This run uses the ASAP7 PDK with modified .lib files. The gates' delay, capacitance and power values were changed, so the results differ from those of the original ASAP7. The other PDK files (.lef, .gds, wire RC) are unchanged.

[src/rtl/instr_queue_pkg.sv]
`default_nettype none
// ============================================================================
// Module      : instr_queue_pkg
// Description : Shared default sizes and opcode type for the instruction queue
// Revision    : 1.0 - initial release
// ============================================================================
package instr_queue_pkg;

    localparam int IQ_WIDTH = 16;
    localparam int IQ_DEPTH = 4;
    localparam int IQ_OPW   = 4;

    typedef logic [IQ_OPW-1:0] opcode_t;

endpackage : instr_queue_pkg
`default_nettype wire

[src/rtl/instr_queue_mem.sv]
`default_nettype none
// ============================================================================
// Module      : instr_queue_mem
// Description : DEPTH x WIDTH register array, one synchronous write port and
//               one asynchronous read port; contents are not reset
// Revision    : 1.0 - initial release
// ============================================================================
module instr_queue_mem
    import instr_queue_pkg::*;
#(
    parameter int WIDTH = IQ_WIDTH,
    parameter int DEPTH = IQ_DEPTH,
    parameter int AW    = $clog2(IQ_DEPTH)
) (
    input  logic             i_clk,
    input  logic             i_we,
    input  logic [AW-1:0]    i_waddr,
    input  logic [WIDTH-1:0] i_wdata,
    input  logic [AW-1:0]    i_raddr,
    output logic [WIDTH-1:0] o_rdata
);

    logic [WIDTH-1:0] r_mem [DEPTH];

    always_ff @(posedge i_clk) begin
        if (i_we) begin
            r_mem[i_waddr] <= i_wdata;
        end
    end

    assign o_rdata = r_mem[i_raddr];

endmodule : instr_queue_mem
`default_nettype wire

[src/rtl/instr_queue.sv]
`default_nettype none
// ============================================================================
// Module      : instr_queue
// Description : Instruction FIFO with flush, sticky overrun flag and masked
//               head outputs
// Revision    : 1.0 - initial release
// ============================================================================
module instr_queue
    import instr_queue_pkg::*;
#(
    parameter int WIDTH = IQ_WIDTH,
    parameter int DEPTH = IQ_DEPTH,
    parameter int OPW   = IQ_OPW
) (
    input  logic                   Clk,
    input  logic                   Reset,
    input  logic                   Load,
    input  logic [WIDTH-1:0]       Data,
    input  logic                   Advance,
    input  logic                   Flush,
    output logic                   Ready,
    output logic                   Valid,
    output logic [WIDTH-1:0]       Instruction,
    output logic [OPW-1:0]         Opcode,
    output logic [$clog2(DEPTH):0] Count,
    output logic                   Overrun
);

    localparam int                 c_AW    = $clog2(DEPTH);
    localparam int                 c_CW    = c_AW + 1;
    localparam logic [c_CW-1:0]    c_FULL  = c_CW'(DEPTH);
    localparam logic [c_CW-1:0]    c_CONE  = c_CW'(1);
    localparam logic [c_AW-1:0]    c_PONE  = c_AW'(1);

    logic [c_AW-1:0]  r_wr_ptr;
    logic [c_AW-1:0]  r_rd_ptr;
    logic [c_CW-1:0]  r_count;
    logic             r_overrun;
    logic             w_push;
    logic             w_pop;
    logic [WIDTH-1:0] w_head;

    // Flags come straight from the count register so reset clears them at once
    assign Ready = (r_count != c_FULL);
    assign Valid = (r_count != '0);

    // Flush wins over both requests; a full-queue push is rejected by Ready
    assign w_push = Load    && Ready && !Flush;
    assign w_pop  = Advance && Valid && !Flush;

    always_ff @(posedge Clk or posedge Reset) begin
        if (Reset) begin
            r_wr_ptr  <= '0;
            r_rd_ptr  <= '0;
            r_count   <= '0;
            r_overrun <= 1'b0;
        end else if (Flush) begin
            r_wr_ptr  <= '0;
            r_rd_ptr  <= '0;
            r_count   <= '0;
            r_overrun <= 1'b0;
        end else begin
            if (w_push) begin
                r_wr_ptr <= r_wr_ptr + c_PONE;
            end
            if (w_pop) begin
                r_rd_ptr <= r_rd_ptr + c_PONE;
            end
            if (w_push && !w_pop) begin
                r_count <= r_count + c_CONE;
            end else if (w_pop && !w_push) begin
                r_count <= r_count - c_CONE;
            end
            if (Load && !Ready) begin
                r_overrun <= 1'b1;
            end
        end
    end

    instr_queue_mem #(
        .WIDTH (WIDTH),
        .DEPTH (DEPTH),
        .AW    (c_AW)
    ) u_mem (
        .i_clk   (Clk),
        .i_we    (w_push),
        .i_waddr (r_wr_ptr),
        .i_wdata (Data),
        .i_raddr (r_rd_ptr),
        .o_rdata (w_head)
    );

    // Stale storage must never leak out while the queue is empty
    assign Instruction = Valid ? w_head : '0;
    assign Opcode      = Instruction[WIDTH-1 -: OPW];
    assign Count       = r_count;
    assign Overrun     = r_overrun;

endmodule : instr_queue
`default_nettype wire

[config.mk]
export PLATFORM = asap7
export DESIGN_NAME = instr_queue
export DESIGN_NICKNAME = d
export VERILOG_FILES = /design/src/rtl/instr_queue_pkg.sv /design/src/rtl/instr_queue_mem.sv /design/src/rtl/instr_queue.sv
export SDC_FILE = /design/constraint.sdc
export NUM_CORES = 1
export LEC_CHECK = 0
export BUFFER_PORTS_ARGS = -buffer_cell BUFx2_ASAP7_75t_R
export CAP_MARGIN = 20
export CORE_AREA = 1 1 13.4 13.6
export CORNER = TC
export DETAILED_ROUTE_END_ITERATION = 16
export DIE_AREA = 0 0 14.4 14.6
export GPL_ROUTABILITY_DRIVEN = 0
export MAX_ROUTING_LAYER = M5
export PLACE_DENSITY = 0.5
export SLEW_MARGIN = 5
export SYNTH_ARGS = -nofsm -noshare
export SYNTH_HDL_FRONTEND = slang
export SYNTH_SLANG_ARGS = --single-unit
export TC_NLDM_LIB_FILES = /design/modified/asap7sc7p5t_AO_RVT_TT_nldm_211120.lib /design/modified/asap7sc7p5t_INVBUF_RVT_TT_nldm_220122.lib /design/modified/asap7sc7p5t_OA_RVT_TT_nldm_211120.lib /design/modified/asap7sc7p5t_SIMPLE_RVT_TT_nldm_211120.lib /design/modified/asap7sc7p5t_SEQ_RVT_TT_nldm_220123.lib
[constraint.sdc]
# times in ps, capacitances in fF
create_clock -name Clk -period 689 [get_ports Clk]
set_clock_uncertainty 5 [all_clocks]
set_input_delay 0 -clock Clk [delete_from_list [all_inputs] [get_ports Clk]]
set_output_delay 0 -clock Clk [all_outputs]
set_load 10 [all_outputs]
[asap7_excerpts/config.mk]
# Excerpt of asap7/config.mk
# The design's config.mk overrides what is set with ?=.
export DONT_USE_CELLS          = *x1p*_ASAP7* *xp*_ASAP7*
export DONT_USE_CELLS          += SDF* ICG*
export PLACE_DENSITY ?= 0.60
export MIN_ROUTING_LAYER       ?= M2
export MIN_CLK_ROUTING_LAYER   ?= M4
export MAX_ROUTING_LAYER       ?= M7
[asap7_excerpts/tech.lef]
# Excerpt of asap7/lef/asap7_tech_1x_201209.lef
LAYER M2
  TYPE ROUTING ;
  DIRECTION HORIZONTAL ;
  WIDTH 0.018 ;
  PITCH 0.045 0.036 ;
END M2
LAYER M3
  TYPE ROUTING ;
  DIRECTION VERTICAL ;
  PITCH 0.036 ;
  WIDTH 0.018 ;
END M3
LAYER M4
  TYPE ROUTING ;
  DIRECTION HORIZONTAL ;
  PITCH 0.048 ;
  WIDTH 0.024 ;
END M4
LAYER M5
  TYPE ROUTING ;
  DIRECTION VERTICAL ;
  PITCH 0.048 ;
  WIDTH 0.024 ;
END M5
LAYER M6
  TYPE ROUTING ;
  DIRECTION HORIZONTAL ;
  PITCH 0.064 ;
  WIDTH 0.032 ;
END M6
LAYER M7
  TYPE ROUTING ;
  DIRECTION VERTICAL ;
  PITCH 0.064 ;
  WIDTH 0.032 ;
  TYPE ROUTING ;
  DIRECTION VERTICAL ;
END M7
# Excerpt of asap7/lef/asap7sc7p5t_28_R_1x_220121a.lef
SITE asap7sc7p5t
  CLASS CORE ;
  SIZE 0.054 BY 0.270 ;
END asap7sc7p5t
[asap7_excerpts/setRC.tcl]
# Excerpt of asap7/setRC.tcl
# Resistance in kohm and capacitance in fF, per um of wire. Final timing uses extracted values instead.
set_layer_rc -layer M2 -resistance 4.62311E-02 -capacitance 1.84542E-01
set_layer_rc -layer M3 -resistance 3.63251E-02 -capacitance 1.53955E-01
set_layer_rc -layer M4 -resistance 2.03083E-02 -capacitance 1.89434E-01
set_layer_rc -layer M5 -resistance 1.93005E-02 -capacitance 1.71593E-01
set_layer_rc -layer M6 -resistance 1.18619E-02 -capacitance 1.76146E-01
set_layer_rc -layer M7 -resistance 1.25311E-02 -capacitance 1.47030E-01
set_wire_rc -signal -resistance 3.23151E-02 -capacitance 1.73323E-01
set_wire_rc -clock -resistance 5.13971E-02 -capacitance 1.44549E-01
[asap7_excerpts/modified/cells.lib]
/* modified .lib (not the original values) */
/* An excerpt, not the whole library; the values are the modified ones that the flow read. It holds,
   for a selection of cell families, the type with the most instances after synthesis (run 1). It
   also covers part of the worst setup path after layout (run 1). Delay tables are given for some
   arcs of that path, cut to the rows and columns near its slews and loads. Where several tables fit
   an arc's edges, the slowest sets its delay; tables that set no delay on this path are left out.
   Further tables are examples, with their first few index points only. Units and nominal
   conditions, the same in each file, are given once. Everything else is left out. */
/* /design/modified/asap7sc7p5t_AO_RVT_TT_nldm_211120.lib (modified) */
library (asap7sc7p5t_AO_RVT_TT_nldm_211120) {
  delay_model : table_lookup;
  capacitive_load_unit (1,ff);
  leakage_power_unit : "1pW";
  time_unit : "1ps";
  voltage_unit : "1V";
  input_threshold_pct_fall : 50;
  input_threshold_pct_rise : 50;
  nom_voltage : 0.7;
  output_threshold_pct_fall : 50;
  output_threshold_pct_rise : 50;
  slew_lower_threshold_pct_fall : 10;
  slew_lower_threshold_pct_rise : 10;
  slew_upper_threshold_pct_fall : 90;
  slew_upper_threshold_pct_rise : 90;
  lu_table_template (delay_template_7x7_x1) {
    variable_1 : input_net_transition;
    variable_2 : total_output_net_capacitance;
  }
  power_lut_template (power_template_7x7_x1) {
    variable_1 : input_transition_time;
    variable_2 : total_output_net_capacitance;
  }
  cell (AO21x1_ASAP7_75t_R) {
    area : 0.08748;
    leakage_power () {
      value : 256.013;
    }
    pin (Y) {
      direction : output;
      function : "(A1 * A2) + (B)";
      timing () {
        related_pin : "A1";
        timing_sense : positive_unate;
        timing_type : combinational;
        cell_rise (delay_template_7x7_x1) {
          index_1 ("5, 10");
          index_2 ("0.72, 1.44, 2.88");
          values ( \
            "21.877, 26.171, 33.9734", \
            "23.3307, 27.6225, 35.4179" \
          );
        }
      }
      internal_power () {
        related_pin : "B";
        when : "(!A1 * !A2)";
        rise_power (power_template_7x7_x1) {
          index_1 ("5, 10");
          index_2 ("0.72, 1.44");
          values ( \
            "0.0869219, 0.0904084", \
            "0.0833443, 0.0866338" \
          );
        }
      }
    }
    pin (A1) {
      direction : input;
      capacitance : 0.472621;
      rise_capacitance : 0.472621;
      fall_capacitance : 0.465357;
    }
    pin (A2) {
      direction : input;
      capacitance : 0.484517;
      rise_capacitance : 0.484517;
      fall_capacitance : 0.484168;
    }
    pin (B) {
      direction : input;
      capacitance : 0.485126;
      rise_capacitance : 0.479833;
      fall_capacitance : 0.485126;
    }
  }
}
/* /design/modified/asap7sc7p5t_INVBUF_RVT_TT_nldm_220122.lib (modified) */
library (asap7sc7p5t_INVBUF_RVT_TT_nldm_211120) {
  lu_table_template (delay_template_7x7_x1) {
    variable_1 : input_net_transition;
    variable_2 : total_output_net_capacitance;
  }
  cell (BUFx2_ASAP7_75t_R) {
    area : 0.0729;
    leakage_power () {
      value : 305.594;
    }
    pin (Y) {
      direction : output;
      function : "A";
      timing () {
        related_pin : "A";
        timing_sense : positive_unate;
        timing_type : combinational;
        cell_rise (delay_template_7x7_x1) {
          index_1 ("10, 20");
          index_2 ("5.76, 11.52, 23.04");
          values ( \
            "47.9637, 67.4114, 105.994", \
            "53.2943, 72.7374, 111.4" \
          );
        }
      }
    }
    pin (A) {
      direction : input;
      capacitance : 0.625106;
      rise_capacitance : 0.625106;
      fall_capacitance : 0.625049;
    }
  }
  cell (BUFx3_ASAP7_75t_R) {
    area : 0.08748;
    pin (Y) {
      direction : output;
      function : "A";
      timing () {
        related_pin : "A";
        timing_sense : positive_unate;
        timing_type : combinational;
        cell_fall (delay_template_7x7_x1) {
          index_1 ("10, 20, 40, 80");
          index_2 ("11.52, 23.04, 46.08");
          values ( \
            "52.3836, 73.8422, 116.214", \
            "58.2646, 79.7034, 122.03", \
            "69.4849, 90.7216, 132.976", \
            "85.0401, 106.485, 148.757" \
          );
        }
      }
    }
    pin (A) {
      direction : input;
      capacitance : 0.73662;
      rise_capacitance : 0.73662;
      fall_capacitance : 0.736592;
    }
  }
  cell (INVx1_ASAP7_75t_R) {
    area : 0.04374;
    leakage_power () {
      value : 122.781;
    }
    pin (Y) {
      direction : output;
      function : "!A";
      timing () {
        related_pin : "A";
        timing_sense : negative_unate;
        timing_type : combinational;
        cell_rise (delay_template_7x7_x1) {
          index_1 ("5, 10");
          index_2 ("0.72, 1.44, 2.88");
          values ( \
            "7.25251, 10.3333, 16.3543", \
            "9.13433, 12.1967, 18.1785" \
          );
        }
      }
    }
    pin (A) {
      direction : input;
      capacitance : 0.756312;
      rise_capacitance : 0.756312;
      fall_capacitance : 0.755969;
    }
  }
}
/* /design/modified/asap7sc7p5t_OA_RVT_TT_nldm_211120.lib (modified) */
library (asap7sc7p5t_OA_RVT_TT_nldm_211120) {
  lu_table_template (delay_template_7x7_x1) {
    variable_1 : input_net_transition;
    variable_2 : total_output_net_capacitance;
  }
  power_lut_template (power_template_7x7_x1) {
    variable_1 : input_transition_time;
    variable_2 : total_output_net_capacitance;
  }
  cell (OA211x2_ASAP7_75t_R) {
    area : 0.11664;
    leakage_power () {
      value : 210.733;
    }
    pin (Y) {
      direction : output;
      function : "(A1 * B * C) + (A2 * B * C)";
      timing () {
        related_pin : "B";
        timing_sense : positive_unate;
        timing_type : combinational;
        when : "(A1 * !A2 * C)";
        cell_rise (delay_template_7x7_x1) {
          index_1 ("20, 40, 80, 160");
          index_2 ("1.44, 2.88, 5.76");
          values ( \
            "45.8271, 52.0371, 62.4105", \
            "52.9128, 59.0084, 69.4408", \
            "62.8896, 69.2942, 79.8762", \
            "76.8579, 83.5511, 94.3449" \
          );
        }
      }
      internal_power () {
        related_pin : "C";
        when : "(!A1 * A2 * B)";
        rise_power (power_template_7x7_x1) {
          index_1 ("5, 10");
          index_2 ("1.44, 2.88, 5.76");
          values ( \
            "0.218941, 0.226133, 0.235321", \
            "0.216648, 0.224002, 0.233821" \
          );
        }
      }
    }
    pin (A1) {
      direction : input;
      capacitance : 0.580829;
      rise_capacitance : 0.574916;
      fall_capacitance : 0.580829;
    }
    pin (A2) {
      direction : input;
      capacitance : 0.615121;
      rise_capacitance : 0.614815;
      fall_capacitance : 0.615121;
    }
    pin (B) {
      direction : input;
      capacitance : 0.468636;
      rise_capacitance : 0.468636;
      fall_capacitance : 0.461183;
    }
    pin (C) {
      direction : input;
      capacitance : 0.4813;
      rise_capacitance : 0.4813;
      fall_capacitance : 0.471069;
    }
  }
}
/* /design/modified/asap7sc7p5t_SIMPLE_RVT_TT_nldm_211120.lib (modified) */
library (asap7sc7p5t_SIMPLE_RVT_TT_nldm_211120) {
  lu_table_template (delay_template_7x7_x1) {
    variable_1 : input_net_transition;
    variable_2 : total_output_net_capacitance;
  }
  cell (AND3x1_ASAP7_75t_R) {
    area : 0.08748;
    leakage_power () {
      value : 270.037;
    }
    pin (Y) {
      direction : output;
      function : "(A * B * C)";
      timing () {
        related_pin : "A";
        timing_sense : positive_unate;
        timing_type : combinational;
        cell_rise (delay_template_7x7_x1) {
          index_1 ("5, 10, 20");
          index_2 ("0.72, 1.44");
          values ( \
            "25.6267, 30.0522", \
            "27.1428, 31.6236", \
            "30.4962, 34.8481" \
          );
        }
      }
    }
    pin (A) {
      direction : input;
      capacitance : 0.684116;
      rise_capacitance : 0.683358;
      fall_capacitance : 0.684116;
    }
    pin (B) {
      direction : input;
      capacitance : 0.641497;
      rise_capacitance : 0.641497;
      fall_capacitance : 0.627677;
    }
    pin (C) {
      direction : input;
      capacitance : 0.640656;
      rise_capacitance : 0.640656;
      fall_capacitance : 0.625561;
    }
  }
  cell (NAND2x1_ASAP7_75t_R) {
    area : 0.08748;
    leakage_power () {
      value : 232.651;
    }
    pin (Y) {
      direction : output;
      function : "(!A) + (!B)";
      timing () {
        related_pin : "A";
        timing_sense : negative_unate;
        timing_type : combinational;
        cell_rise (delay_template_7x7_x1) {
          index_1 ("80, 160, 320");
          index_2 ("0.72, 1.44, 2.88");
          values ( \
            "48.7493, 58.1953, 73.4", \
            "67.5234, 80.4152, 101.15", \
            "95.9183, 112.923, 141.257" \
          );
        }
      }
    }
    pin (A) {
      direction : input;
      capacitance : 1.18822;
      rise_capacitance : 1.18822;
      fall_capacitance : 1.14477;
    }
    pin (B) {
      direction : input;
      capacitance : 1.1884;
      rise_capacitance : 1.18661;
      fall_capacitance : 1.1884;
    }
  }
  cell (NOR2x1_ASAP7_75t_R) {
    area : 0.08748;
    leakage_power () {
      value : 147.713;
    }
    pin (Y) {
      direction : output;
      function : "(!A * !B)";
      timing () {
        related_pin : "A";
        timing_sense : negative_unate;
        timing_type : combinational;
        cell_rise (delay_template_7x7_x1) {
          index_1 ("5, 10, 20");
          index_2 ("0.72, 1.44, 2.88");
          values ( \
            "11.2054, 14.5927, 21.2658", \
            "13.0207, 16.4348, 23.1426", \
            "15.903, 19.702, 26.4458" \
          );
        }
      }
    }
    pin (A) {
      direction : input;
      capacitance : 0.901224;
      rise_capacitance : 0.867369;
      fall_capacitance : 0.901224;
    }
    pin (B) {
      direction : input;
      capacitance : 0.915462;
      rise_capacitance : 0.915462;
      fall_capacitance : 0.913239;
    }
  }
  cell (OR3x1_ASAP7_75t_R) {
    area : 0.08748;
    leakage_power () {
      value : 140.277;
    }
    pin (Y) {
      direction : output;
      function : "(A) + (B) + (C)";
      timing () {
        related_pin : "A";
        timing_sense : positive_unate;
        timing_type : combinational;
        cell_rise (delay_template_7x7_x1) {
          index_1 ("5, 10, 20");
          index_2 ("0.72, 1.44");
          values ( \
            "15.1674, 18.6561", \
            "17.0777, 20.5598", \
            "20.3552, 23.8457" \
          );
        }
      }
    }
    pin (A) {
      direction : input;
      capacitance : 0.727556;
      rise_capacitance : 0.727556;
      fall_capacitance : 0.724977;
    }
    pin (B) {
      direction : input;
      capacitance : 0.680266;
      rise_capacitance : 0.666344;
      fall_capacitance : 0.680266;
    }
    pin (C) {
      direction : input;
      capacitance : 0.680618;
      rise_capacitance : 0.665397;
      fall_capacitance : 0.680618;
    }
  }
  cell (TIEHIx1_ASAP7_75t_R) {
    area : 0.04374;
    leakage_power () {
      value : 2.31484;
    }
    pin (H) {
      direction : output;
      function : "1";
    }
  }
  cell (XNOR2x2_ASAP7_75t_R) {
    area : 0.16038;
    leakage_power () {
      value : 449.42;
    }
    pin (Y) {
      direction : output;
      function : "(A * B) + (!A * !B)";
      timing () {
        related_pin : "A";
        timing_sense : positive_unate;
        timing_type : combinational;
        when : "B";
        cell_rise (delay_template_7x7_x1) {
          index_1 ("5, 10, 20");
          index_2 ("1.44, 2.88, 5.76");
          values ( \
            "32.6224, 38.1279, 47.5826", \
            "34.3424, 39.8472, 49.3038", \
            "37.6915, 43.178, 52.5994" \
          );
        }
      }
    }
    pin (A) {
      direction : input;
      capacitance : 0.81703;
      rise_capacitance : 0.81345;
      fall_capacitance : 0.81703;
    }
    pin (B) {
      direction : input;
      capacitance : 0.789892;
      rise_capacitance : 0.789892;
      fall_capacitance : 0.702047;
    }
  }
}
/* /design/modified/asap7sc7p5t_SEQ_RVT_TT_nldm_220123.lib (modified) */
library (asap7sc7p5t_SEQ_RVT_TT_nldm_220123) {
  lu_table_template (delay_template_7x7) {
    variable_1 : input_net_transition;
    variable_2 : total_output_net_capacitance;
  }
  power_lut_template (passive_power_template_7x1) {
    variable_1 : input_transition_time;
  }
  cell (DFFASRHQNx1_ASAP7_75t_R) {
    area : 0.37908;
    pin (QN) {
      direction : output;
      function : "IQN";
      timing () {
        related_pin : "CLK";
        timing_sense : non_unate;
        timing_type : rising_edge;
        cell_fall (delay_template_7x7) {
          index_1 ("20, 40");
          index_2 ("0.72, 1.44, 2.88");
          values ( \
            "60.8283, 67.0099, 76.6446", \
            "66.8258, 73.0148, 82.6523" \
          );
        }
      }
    }
    pin (CLK) {
      direction : input;
      capacitance : 0.476786;
      rise_capacitance : 0.476786;
      fall_capacitance : 0.474929;
    }
    pin (D) {
      direction : input;
      capacitance : 0.578529;
      rise_capacitance : 0.578529;
      fall_capacitance : 0.575518;
    }
    pin (RESETN) {
      direction : input;
      capacitance : 0.761984;
      rise_capacitance : 0.761984;
      fall_capacitance : 0.759444;
    }
    pin (SETN) {
      direction : input;
      capacitance : 1.11183;
      rise_capacitance : 1.10956;
      fall_capacitance : 1.11183;
    }
    ff (IQN,IQNN) {
      clear : "!SETN";
      clocked_on : "CLK";
      next_state : "!D";
      preset : "!RESETN";
    }
  }
  cell (DFFHQNx1_ASAP7_75t_R) {
    area : 0.2916;
    leakage_power () {
      value : 514.611;
    }
    pin (QN) {
      direction : output;
      function : "IQN";
    }
    pin (CLK) {
      direction : input;
      capacitance : 0.488978;
      rise_capacitance : 0.488701;
      fall_capacitance : 0.488978;
      internal_power () {
        when : "(!D * !QN)";
        fall_power (passive_power_template_7x1) {
          index_1 ("5, 10, 20");
          values ( \
            "0.556622, 0.553293, 0.547571" \
          );
        }
      }
    }
    pin (D) {
      direction : input;
      capacitance : 0.575587;
      rise_capacitance : 0.575587;
      fall_capacitance : 0.572377;
    }
    ff (IQN,IQNN) {
      clocked_on : "CLK";
      next_state : "!D";
    }
  }
}
Results with the modified .lib:
== After elaboration in Yosys (flattened, before gate mapping) ==
Memories as Yosys holds them, arrays and structs flattened.
Cells that the tools add are included.

* Bits in writable memories: 64
* Memories kept: 1
* Word-level logic and storage cells: 38
* Bits of input ports: 21
* Flip-flop bits (word level): 8

* Mux-type cells: 12
* Reductions and logical operators: 16
* Add/subtract/negate cells: 4
* Equality and inequality tests: 1

{| class="wikitable"
|+ Memory list
! name !! depth !! bits a word !! read ports !! clocked after memory_dff !! wr ports !! line !! text
|-
| u_mem.r_mem || 4 || 16 || 1 || 0 || 1 || instr_queue_mem.sv:23 || <nowiki>logic [WIDTH-1:0] r_mem [DEPTH];</nowiki>
|}

{| class="wikitable"
|+ Operator list
! cell !! number
|-
| 2-to-1 mux 16 bit || 1
|-
| 2-to-1 mux 3 bit || 3
|-
| 2-to-1 mux 2 bit || 4
|-
| logical AND 1 bit || 7
|-
| nonzero test 2 bit || 3
|-
| nonzero test 3 bit || 2
|-
| adder 2 x 1 -> 2 bit (second input constant) || 2
|-
| logical NOT 1 bit || 4
|-
| 2-to-1 mux 1 bit || 4
|-
| adder 3 x 1 -> 3 bit (second input constant) || 1
|-
| != test 3 bit (second input constant) || 1
|-
| subtractor 3 x 1 -> 3 bit (second input constant) || 1
|}

== Depth between registers and ports, before layout ==
Gate-level depths: netlist (run 1).

* Depth in word-level cells: 8
* Mapped depth: 7
* Gate-level depth less buffers: 4

== Cells and area by module ==
From an unflattened synthesis (run 1), not the netlist that was laid out.

* Cells, all modules: 433
* Area total of the unflattened synthesis: 55.375 um^2

{| class="wikitable"
|+ Modules (own cells, without submodules)
! module !! times used !! area an instance (um^2) !! cells an instance !! sequential area each (um^2)
|-
| instr_queue_mem || 1 || 45.533 || 356 || 18.662
|-
| instr_queue || 1 || 9.842 || 77 || 3.033
|}

== Worst setup path after synthesis (run 1) ==
Ideal clock, no wire load.

* Path kind: register to output
* Start point: register r_count[2] (netlist: Count[2])
* End point: output Opcode[0]
* Arrival: 474.3 ps
* Setup slack: 209.7 ps
* Stages on the path, launching flop included: 7
* Data required time: 684.0 ps
* Cells stage by stage: DFFASRHQNx1 BUFx3 AND3x1 INVx1 BUFx2 OA21x2 BUFx2

* Word-level cells in the longest chain between the ends: 2

{| class="wikitable"
|+ RTL lines
! what !! line !! text
|-
| start: declaration || instr_queue.sv:37 || <nowiki>logic [c_CW-1:0] r_count;</nowiki>
|-
| start signal: assignment || instr_queue.sv:70 || <nowiki>r_count <= r_count + c_CONE;</nowiki>
|-
| start signal: assignment || instr_queue.sv:72 || <nowiki>r_count <= r_count - c_CONE;</nowiki>
|-
| nonzero test 3 bit || instr_queue.sv:45 || <nowiki>assign Valid = (r_count != '0);</nowiki>
|-
| named net Valid || instr_queue.sv:22 || <nowiki>output logic Valid,</nowiki>
|-
| 2-to-1 mux 16 bit || instr_queue.sv:94 || <nowiki>assign Instruction = Valid ? w_head : '0;</nowiki>
|-
| end: declaration || instr_queue.sv:24 || <nowiki>output logic [OPW-1:0] Opcode,</nowiki>
|}

The timed path passes the listed nets, and every way through them passes these cells.

== Final worst setup path (run 1) ==
* Start point: register r_rd_ptr[0]
* End point: output Instruction[6]

* Word-level cells in the longest chain between the ends: 2

{| class="wikitable"
|+ RTL lines
! what !! line !! text
|-
| start: declaration || instr_queue.sv:36 || <nowiki>logic [c_AW-1:0] r_rd_ptr;</nowiki>
|-
| start signal: assignment || instr_queue.sv:67 || <nowiki>r_rd_ptr <= r_rd_ptr + c_PONE;</nowiki>
|-
| memory read (4 x 16 bit) || n/a ||
|-
| 2-to-1 mux 16 bit || instr_queue.sv:94 ||
|-
| end: declaration || instr_queue.sv:23 || <nowiki>output logic [WIDTH-1:0] Instruction,</nowiki>
|}

No other way between the ends.

== Use of the excerpt's cells after synthesis (run 1) ==
{| class="wikitable"
|+ Cells by type
! cell type !! number !! area of all instances (um^2)
|-
| INVx1 || 76 || 3.324
|-
| DFFHQNx1 || 64 || 18.662
|-
| AO21x1 || 41 || 3.587
|-
| AND3x1 || 38 || 3.324
|-
| OA211x2 || 35 || 4.082
|-
| NAND2x1 || 34 || 2.974
|-
| OR3x1 || 22 || 1.925
|-
| BUFx2 || 18 || 1.312
|-
| BUFx3 || 9 || 0.787
|-
| DFFASRHQNx1 || 8 || 3.033
|-
| NOR2x1 || 3 || 0.262
|-
| XNOR2x2 || 1 || 0.160
|-
| TIEHIx1 || 1 || 0.044
|-
| other types (16) || 82 || 9.054
|-
| total || 432 || 52.532
|}

== Worst setup path after layout (run 1), arc by arc ==
With extracted wires. A load is pins plus wire; the timer also models wire resistance, so a delay can differ from the table's value at that load.

* Path kind: register to output
* Clock arrival at the launching flip-flop: 116.8 ps

{| class="wikitable"
|+ Arc by arc
! cell type !! pins !! edges !! input wire delay (ps) !! slew at the input (ps) !! fanout !! output load (fF) !! cell delay (ps) !! arrival at the output (ps)
|-
| DFFASRHQNx1 || CLK->QN || rise->fall || 0.0 || 37.3 || 2 || 1.54 || 72.9 || 189.6
|-
| BUFx3 || A->Y || fall->fall || 0.1 || 30.2 || 44 || 44.21 || 111.2 || 300.9
|-
| NAND2x1 || A->Y || fall->rise || 25.2 || 209.7 || 1 || 0.58 || 73.6 || 399.7
|-
| OA211x2 || B->Y || rise->rise || 0.0 || 72.6 || 1 || 0.71 || 57.8 || 457.6
|-
| OA21x2 || A1->Y || rise->rise || 0.1 || 26.9 || 1 || 0.78 || 39.1 || 496.8
|-
| BUFx2 || A->Y || rise->rise || 0.0 || 19.0 || 1 || 10.13 || 67.1 || 563.9
|}

* Arrival: 564.7 ps
* Data required time: 684.0 ps
* Setup slack: 119.3 ps

Results with the modified .lib:
==> run summary, run 1 <==
clk buf depth: 2
Max Transition Viols Final: 0
Final Util: 41.4%
P&R area growth vs syn: 21.1%
flops & latches, synth: 72
Required @ worst endpoint: 684 ps
FMAX: 1.76 GHz
RSZ-0062 raised after global routing: no
hold violation count in the final report: 0
register area share after synthesis: 41.3%
ANT cells: 0
DR vias/cell: 6.14
worst r2r src: Count[1]$_DFFE_PP0P_
detailed-route via count: 3,956
largest area contributor in the netlist: DFFHQNx1
Tmin final: 570 ps
Least-Margin Pin Slew: 260 ps
CP Class: register to output pin
period utilisation layout: 82.7%
slew margin rel.: 18.8%
Max stage delay on crit path: 111 ps
starting density of the core: 34.2%
setup_tns: 0 ps
synth top area cells: DFFHQNx1, OA211x2, AO21x1, OA21x2, AND3x1
Worst Hold Margin: 9.76 ps
power density cells: 6020 mW/mm^2
Post-DP Area: 56.5 um^2
Site Rows: 46
Lkg Pwr: 112 nW
CTS tree: done
PnR worst setup slack: 119 ps
I/O Pins: 47
die area: 210 um^2
post-synth design cell area: 52.5 um^2
mean routed wirelength per cell: 1.88 um
Setup crit start: r_rd_ptr[0]$_DFFE_PP0P_
post-layout power: 0.383 mW
Startpoint Class: register
post-DP HPWL: 729 um
Cell Count, Final, Fillers Out: 644
DRC errors left: 0
count of cell types in the netlist: 29
Worst setup EP type: output pin
Routed Antenna Nets: 0
H-tree depth: 3
Layout Nets: 568
GRT overflow: 0
final setup vio count: 0
HP Start: Flush
Max Cap Viol: 0
Post-Layout Inst Area: 63.6 um^2
die height: 14.6 um
crit path max fanout: 44
drt first pass iters: 4
Crit path arrival time: 565 ps
first-pass GRT wire length: 1.93 mm
area share of the largest cell type after synthesis: 35.5%
Syn Inst Count: 432
port bufs: 46
initial drt markers: 69
Avg Synthesized Cell Area: 0.122 um^2
gr usage total: 9.54%
Worst Hold Class: input port to register
synth warn: 1
core area: 154 um^2
Cells after DPL: 550
Worst-path clk slew: 37 ps
vias in the first global route: 3,868
cells along the critical path: BUFx3, NAND2x1, OA211x2, OA21x2, BUFx2
Chip Width: 14.4 um
status: finished, final reports clean
TritonCTS Buffers: 9
CTS sink count: 72
layout cell share with drive strength beyond 1: 43.1%
CTS root buffer: BUFx4
Routed WL: 1.21 mm
Max VDD drop: 1450 uV
largest net degree at the start of global routing: 45
Crit-path slowest cell: BUFx3
Skew-Pair Late Insertion Delay: 118 ps
Place WS: 234 ps
-- kinds of logic after synthesis --
logic type / synth area share, %
other: 0.0833
AO/OA/AOI/OAI: 27.7
AND/OR/NAND/NOR: 18.3
flip-flops: 41.3
XOR/XNOR: 0.611
buffers and inverters: 12.0
-- cells in the final DEF, fill, tap and decap left out, types with 3 or more instances in the layout --
cell type    instances
BUFx3                6
NAND2x2              3
BUFx2              126
AO21x1              41
NAND2x1             34
NOR2x1               3
AO21x2               9
TIEHIx1              8
OA211x2             35
DFFHQNx1            64
INVx1               76
OR3x1               22
DFFASRHQNx1          8
INVx2                5
OA21x2              35
BUFx4                9
AND3x1              38
AOI21x1             16
-- metal layers --
layer	wire (um)	track usage, %	part of all wire, %
M6	0	-	0
M3	598	15.0	50
M5	36	2.09	3.0
M4	66	2.32	5.5
M2	506	16.1	42
M7	0	-	0
-- worst max-delay path, delay by kind of cell (launching register included) --
| kind | cells | cell delay, ps |
|---|---|---|
| buffers and inverters | 2 | 178 |
| AOI/OAI and AO/OA | 2 | 97 |
| and+or+nand+nor | 1 | 74 |
| DFF | 1 | 73 |
-- where the power goes --
group | total (mW) | switching, mW | internal (mW)
combinational | 0.125 | 0.0636 | 0.0617
clock | 0.0779 | 0.0450 | 0.0329
sequential | 0.180 | 0.0216 | 0.158
-- state kept, by name, indices dropped and copies added, names as in the netlist --
signal       cells
r_rd_ptr         2
u_mem.r_mem     64
Count            3
Overrun          1
r_wr_ptr         2
-- timing repair --
action | CTS | global route
endpoints found under the setup margin | 0 | 0
setup buffers | 0 | 0
hold buffers | 78 | 0
resized for setup | 0 | 0
hold endpoints to repair | 80 | 0
-- layout make-up --
class,instances,area (um^2)
multi-input cells,249,24.5
well taps,92,2.68
flip-flops and latches,72,21.7
clock inverters,4,0.233
repair buffers,130,9.56
clock buffers,12,1.24
tie cells,8,0.350
inverters,77,3.38
fillers,840,89.9
-- cells in the mapped netlist --
cell / instances
XOR2x2: 1
OAI21x1: 2
BUFx3: 9
DFFASRHQNx1: 8
OA33x2: 1
NAND2x2: 3
NOR2x1: 3
NAND2x1: 34
AO21x2: 9
AOI21x1: 16
OR2x2: 2
DFFHQNx1: 64
AOI22x1: 1
BUFx6f: 4
BUFx2: 18
AND3x1: 38
OR4x1: 1
AO21x1: 41
OA21x2: 35
INVx1: 76
AND3x2: 1
XNOR2x2: 1
BUFx4f: 2
TIEHIx1: 1
OR3x1: 22
OA211x2: 35
NOR2x2: 1
INVx2: 1
AND2x2: 2
-- final timing paths --
| path | end | slack [ps] | cells past startpoint |
|---|---|---|---|
| max in group asynchronous | r_rd_ptr[0]$_DFFE_PP0P_ | 632 | 6 |
| min in group asynchronous | Overrun$_DFFE_PP0P_ | 15 | 6 |
| worst min register to register | u_mem.r_mem[3][5]$_DFFE_PP_ | 70 | 2 |
| worst min-delay path | Count[2]$_DFFE_PP0P_ | 10 | 5 |
| worst max-delay path | Instruction[6] | 119 | 5 |
| worst max register to register | u_mem.r_mem[1][12]$_DFFE_PP_ | 211 | 6 |
(Power assumes the default switching activity.)
==> inputs of run 2 (changes only) <==
==> constraint.sdc (replaced) <==
# times in ps, capacitances in fF
create_clock -name Clk -period 600 [get_ports Clk]
set_clock_uncertainty 5 [all_clocks]
set_input_delay 0 -clock Clk [delete_from_list [all_inputs] [get_ports Clk]]
set_output_delay 0 -clock Clk [all_outputs]
set_load 10 [all_outputs]
Results with the modified .lib:
==> run 2 against run 1 <==
Effect of this change:
- register-to-register slack got worse by 63 ps
- non-clock buffer count fell by 2
- die area did not move
- sequential share of layout area fell by 0.29 points
- worst hold slack improved by 3.3 ps
- total power rose by 22%
- design area rose by 0.85%
- cell count fell by 0.31%
- routed wire length rose by 2.2%
- via count rose by 4.6%
- critical path type unchanged
- highest routed layer unchanged
==> run summary, run 2 (synthesis gave the netlist of run 1 again) <==
status: finished, final reports clean
P&R area growth vs syn: 22.2%
Lkg Pwr: 114 nW
die area: 210 um^2
largest net degree at the start of global routing: 65
post-cts sizing count: 0
clk buf depth: 2
gr usage total: 9.66%
commonest non-fill, non-tap cell in the layout: BUFx2
CTS sink count: 72
most flop-heavy register: u_mem.r_mem
DRC errors left: 0
DR vias/cell: 6.45
Routed WL: 1.24 mm
post-DP HPWL: 735 um
worst r2r src: Count[1]$_DFFE_PP0P_
Worst setup EP type: output pin
hold violation count in the final report: 0
I/O Pins: 47
Required @ worst endpoint: 595 ps
setup_tns: 0 ps
PnR worst setup slack: 31.0 ps
Site Rows: 46
Crit-path slowest cell: BUFx6f
initial drt markers: 51
detailed-route via count: 4,139
most frequent cells in the layout: BUFx2, INVx1, DFFHQNx1
Least-Margin Pin Slew: 214 ps
slew margin rel.: 33.3%
crit path max fanout: 64
TritonCTS Buffers: 9
Logic pwr share: 30.8%
final setup vio count: 0
Startpoint Class: register
RSZ-0062 raised after global routing: no
Skew-Pair Late Insertion Delay: 118 ps
internal power: 0.318 mW
Post-CTS Setup Repair Bufs: 0
Max VDD drop: 1420 uV
sw power: 0.151 mW
Tmin final: 569 ps
Chip Width: 14.4 um
die height: 14.6 um
port bufs: 46
Max Cap Viol: 0
net switching fraction of the power: 32.1%
Max stage delay on crit path: 93 ps
power density cells: 7300 mW/mm^2
max reg flops: 64
Max Transition Viols Final: 0
Worst Hold Margin: 13.1 ps
ANT cells: 0
Crit path buffers/inverters: 2
starting density of the core: 34.2%
layout cell share with drive strength beyond 1: 42.9%
Final Util: 41.8%
Place WS: 163 ps
Clock Power Share: 25.1%
cells along the critical path: BUFx6f, NAND2x1, OA211x2, OA21x2, BUFx2
Crit path arrival time: 564 ps
Worst Hold Class: input port to async pin
post-layout power: 0.468 mW
CP Class: register to output pin
GRT overflow: 0
first-pass GRT wire length: 1.95 mm
Routed Antenna Nets: 0
mean routed wirelength per cell: 1.92 um
Flop pwr share: 44.1%
drt first pass iters: 4
FMAX: 1.76 GHz
Layout Nets: 566
core area: 154 um^2
H-tree depth: 3
cts hold-fix bufs: 77
vias in the first global route: 3,978
Worst-path clk slew: 41 ps
Top delay family on crit path: buffers and inverters
Setup crit start: r_rd_ptr[0]$_DFFE_PP0P_
period utilisation layout: 94.8%
CTS root buffer: BUFx4
CTS tree: done
run 2: worst paths after layout:
| kind | end | slack [ps] | cells after the start |
|---|---|---|---|
| worst max-delay path | Instruction[7] | 31 | 5 |
| worst min-delay path | Count[1]$_DFFE_PP0P_ | 13 | 6 |
| worst max register to register | u_mem.r_mem[1][0]$_DFFE_PP_ | 148 | 6 |
| worst min register to register | u_mem.r_mem[3][5]$_DFFE_PP_ | 71 | 2 |
| max in group asynchronous | r_wr_ptr[1]$_DFFE_PP0P_ | 545 | 6 |
| min in group Clk | Count[2]$_DFFE_PP0P_ | 17 | 6 |
run 2: layer usage:
layer	GRT usage, %	routed length, um
M6	-	0
M3	14.8	594
M4	1.44	67
M5	2.81	42
M2	17.0	530
M7	-	0
run 2: area by class of cell:
| class | instances | area, um^2 |
|---|---|---|
| fillers | 807 | 89.4 |
| multi-input cells | 249 | 24.5 |
| flip-flops and latches | 72 | 21.7 |
| repair buffers | 128 | 9.52 |
| inverters | 77 | 3.38 |
| well taps | 92 | 2.68 |
| clock buffers | 16 | 2.06 |
| tie cells | 8 | 0.350 |
run 2: power by group through the flow:
| stage | Sequential, mW | Clock [mW] | Combinational (mW) |
|---|---|---|---|
| floorplan | 0.210 | 0 | 0.112 |
| global placement | 0.213 | 0 | 0.126 |
| detailed placement | 0.213 | 0 | 0.126 |
| CTS | 0.207 | 0.119 | 0.144 |
| global route | 0.209 | 0.123 | 0.152 |
| finish | 0.207 | 0.118 | 0.144 |
run 2: through the flow:
stage,cell area [um^2],std cells
floorplan,52.8,439
global placement,56.5,549
detailed placement,56.5,549
CTS,64.2,642
global route,64.2,642
finish,64.2,642
run 2: worst reg2reg max path, stage delays in order, from the launching register on:
cell and delay [ps]:
DFFASRHQNx1 105, NAND2x2 60, OA211x2 102, BUFx6f 83, AOI21x1 24, AO21x1 36, BUFx2 35
==> inputs of run 3 (changes only) <==
--- a/config.mk
+++ b/config.mk
@@ -5,7 +5,7 @@
 export SDC_FILE = /design/constraint.sdc
 export NUM_CORES = 1
 export LEC_CHECK = 0
-export BUFFER_PORTS_ARGS = -buffer_cell BUFx2_ASAP7_75t_R
+export BUFFER_PORTS_ARGS = -buffer_cell BUFx4_ASAP7_75t_R
 export CAP_MARGIN = 20
 export CORE_AREA = 1 1 13.4 13.6
 export CORNER = TC
@@ -14,6 +14,7 @@
 export GPL_ROUTABILITY_DRIVEN = 0
 export MAX_ROUTING_LAYER = M5
 export PLACE_DENSITY = 0.5
+export SETUP_SLACK_MARGIN = 2.0
 export SLEW_MARGIN = 5
 export SYNTH_ARGS = -nofsm -noshare
 export SYNTH_HDL_FRONTEND = slang
==> constraint.sdc (replaced) <==
# times in ps, capacitances in fF
create_clock -name Clk -period 600 [get_ports Clk]
set_clock_uncertainty 5 [all_clocks]
set_input_delay 0 -clock Clk [delete_from_list [all_inputs] [get_ports Clk]]
set_output_delay 0 -clock Clk [all_outputs]
set_load 1 [all_outputs]
Results with the modified .lib:
==> run 3 against run 2 <==
Effect of this change:
- sequential share of layout area about the same
- combinational power decreased by 11%
- sequential cell count unchanged
- critical endpoint is now Opcode[0]
- critical path type unchanged
- largest cell class unchanged
- largest power group unchanged
- critical path depth decreased by 1
==> run summary, run 3 (synthesis gave the netlist of run 1 again) <==
status: finished, final reports clean
crit path max fanout: 17
Site Rows: 46
detailed-route via count: 3,946
post-cts sizing count: 0
Logic pwr share: 28.4%
most flop-heavy register: u_mem.r_mem
Hold Path End: u_mem.r_mem[0][11]$_DFFE_PP_
R2R Setup Slk: 120 ps
M2 Wirelength: 522 um
H-tree depth: 3
Post-CTS Setup Repair Bufs: 0
largest net degree at the start of global routing: 37
cells along the critical path: INVx1, OA211x2, OA21x2, BUFx4
vias in the first global route: 3,816
RSZ-0062 raised after global routing: no
drt first pass iters: 4
worst r2r src: Count[1]$_DFFE_PP0P_
final setup vio count: 0
Worst Hold Margin: 9.90 ps
Crit-path slowest cell: DFFASRHQNx1
layout cell share with drive strength beyond 1: 41.2%
commonest non-fill, non-tap cell in the layout: INVx1
Flop pwr share: 45.7%
sw power: 0.131 mW
Layout Nets: 550
TritonCTS Buffers: 9
WL M4: 59 um
power density cells: 7030 mW/mm^2
FMAX: 1.78 GHz
clk buf depth: 2
die area: 210 um^2
slew margin rel.: 34.6%
Tmin final: 563 ps
port bufs: 46
M3 WL: 585 um
Post-DP Area: 57.7 um^2
DRC errors left: 0
CP Class: register to output pin
Post-Layout Inst Area: 64.3 um^2
Clock Power Share: 25.9%
Setup crit start: r_rd_ptr[1]$_DFFE_PP0P_
Chip Width: 14.4 um
Worst setup EP type: output pin
Max VDD drop: 1520 uV
GR Util M4: 1.59%
GRT overflow: 0
post-DP HPWL: 748 um
Routed WL: 1.21 mm
reg2reg end: u_mem.r_mem[1][4]$_DFFE_PP_
I/O Pins: 47
M3 usage: 14.4%
Worst Hold Class: input port to register
first-pass GRT wire length: 1.88 mm
Required @ worst endpoint: 595 ps
Crit path arrival time: 558 ps
internal power: 0.321 mW
mean routed wirelength per cell: 1.93 um
CTS tree: done
Lkg Pwr: 118 nW
hold violation count in the final report: 0
ANT cells: 0
Worst-path clk slew: 41 ps
core area: 154 um^2
CTS sink count: 72
Max Cap Viol: 0
Crit path buffers/inverters: 2
CTS root buffer: BUFx4
starting density of the core: 34.2%
gr usage total: 9.41%
net switching fraction of the power: 29.1%
max reg flops: 64
Max stage delay on crit path: 129 ps
Top delay family on crit path: compound AO/OA/AOI/OAI gates
Least-Margin Pin Slew: 209 ps
HP Start: Data[11]
initial drt markers: 76
Worst R2R Path Depth: 6
setup_tns: 0 ps
post-layout power: 0.452 mW
DR vias/cell: 6.30
hold depth: 5
die height: 14.6 um
grt peak-use layer: M2
M2 Use GR: 16.4%
Max Transition Viols Final: 0
most frequent cells in the layout: INVx1, DFFHQNx1, BUFx2
period utilisation layout: 93.8%
Startpoint Class: register
Skew-Pair Late Insertion Delay: 119 ps
Routed Antenna Nets: 0
P&R area growth vs syn: 22.3%
cts hold-fix bufs: 61
## run 3: changes by cell type in the layout (fill, tap and decap cells not counted), sizes merged
| cell | delta |
|---|---|
| BUF | -16 |
## run 3: power by group through the flow
stage          clock network [mW]  registers [mW]  logic, mW
2_1_floorplan                   0           0.210     0.0930
3_3_place_gp                    0           0.213      0.112
3_5_place_dp                    0           0.213      0.112
4_1_cts                     0.119           0.207      0.128
5_1_grt                     0.123           0.209      0.136
6_report                    0.117           0.207      0.128
## run 3: cell type report
cell class	count	area, um^2
clock buffers	16	2.08
fillers	819	89.3
multi-input cells	249	24.5
inverters	77	3.38
well taps	92	2.68
repair buffers	112	9.58
flip-flops and latches	72	21.7
tie cells	8	0.350
## run 3: worst max path at each step
stage,to,slack [ps],cells past startpoint
6_report,Opcode[0],37,4
5_1_grt,Opcode[3],8,4
4_1_cts,Instruction[15],27,4
3_5_place_dp,u_mem.r_mem[3][10]$_DFFE_PP_,141,5
3_3_place_gp,u_mem.r_mem[3][12]$_DFFE_PP_,149,5
2_1_floorplan,r_wr_ptr[1]$_DFFE_PP0P_,221,7
## run 3: stage by stage
stage | utilization (%) | cells | setup slack [ps]
final | 41.8 | 626 | 37.2
after global routing | 41.8 | 626 | 7.55
after CTS | 41.8 | 626 | 27.2
after detailed placement | 37.6 | 549 | 141
after global placement | 37.6 | 549 | 149
after floorplan | - | 439 | 221
## run 3: worst reg2reg max path, delay by kind of cell (launching register included)
family / cells / stage delay, ps
AO/OA/AOI/OAI: 3 / 174
buffers and inverters: 2 / 134
flip-flops: 1 / 104
AND/OR/NAND/NOR: 1 / 61
## run 3: routing by layer
layer	share of wire, %	up-vias
M7	0	-
M6	0	0
M5	3.4	0
M4	4.9	42
M3	48	143
M2	43	2145
M1	-	1616
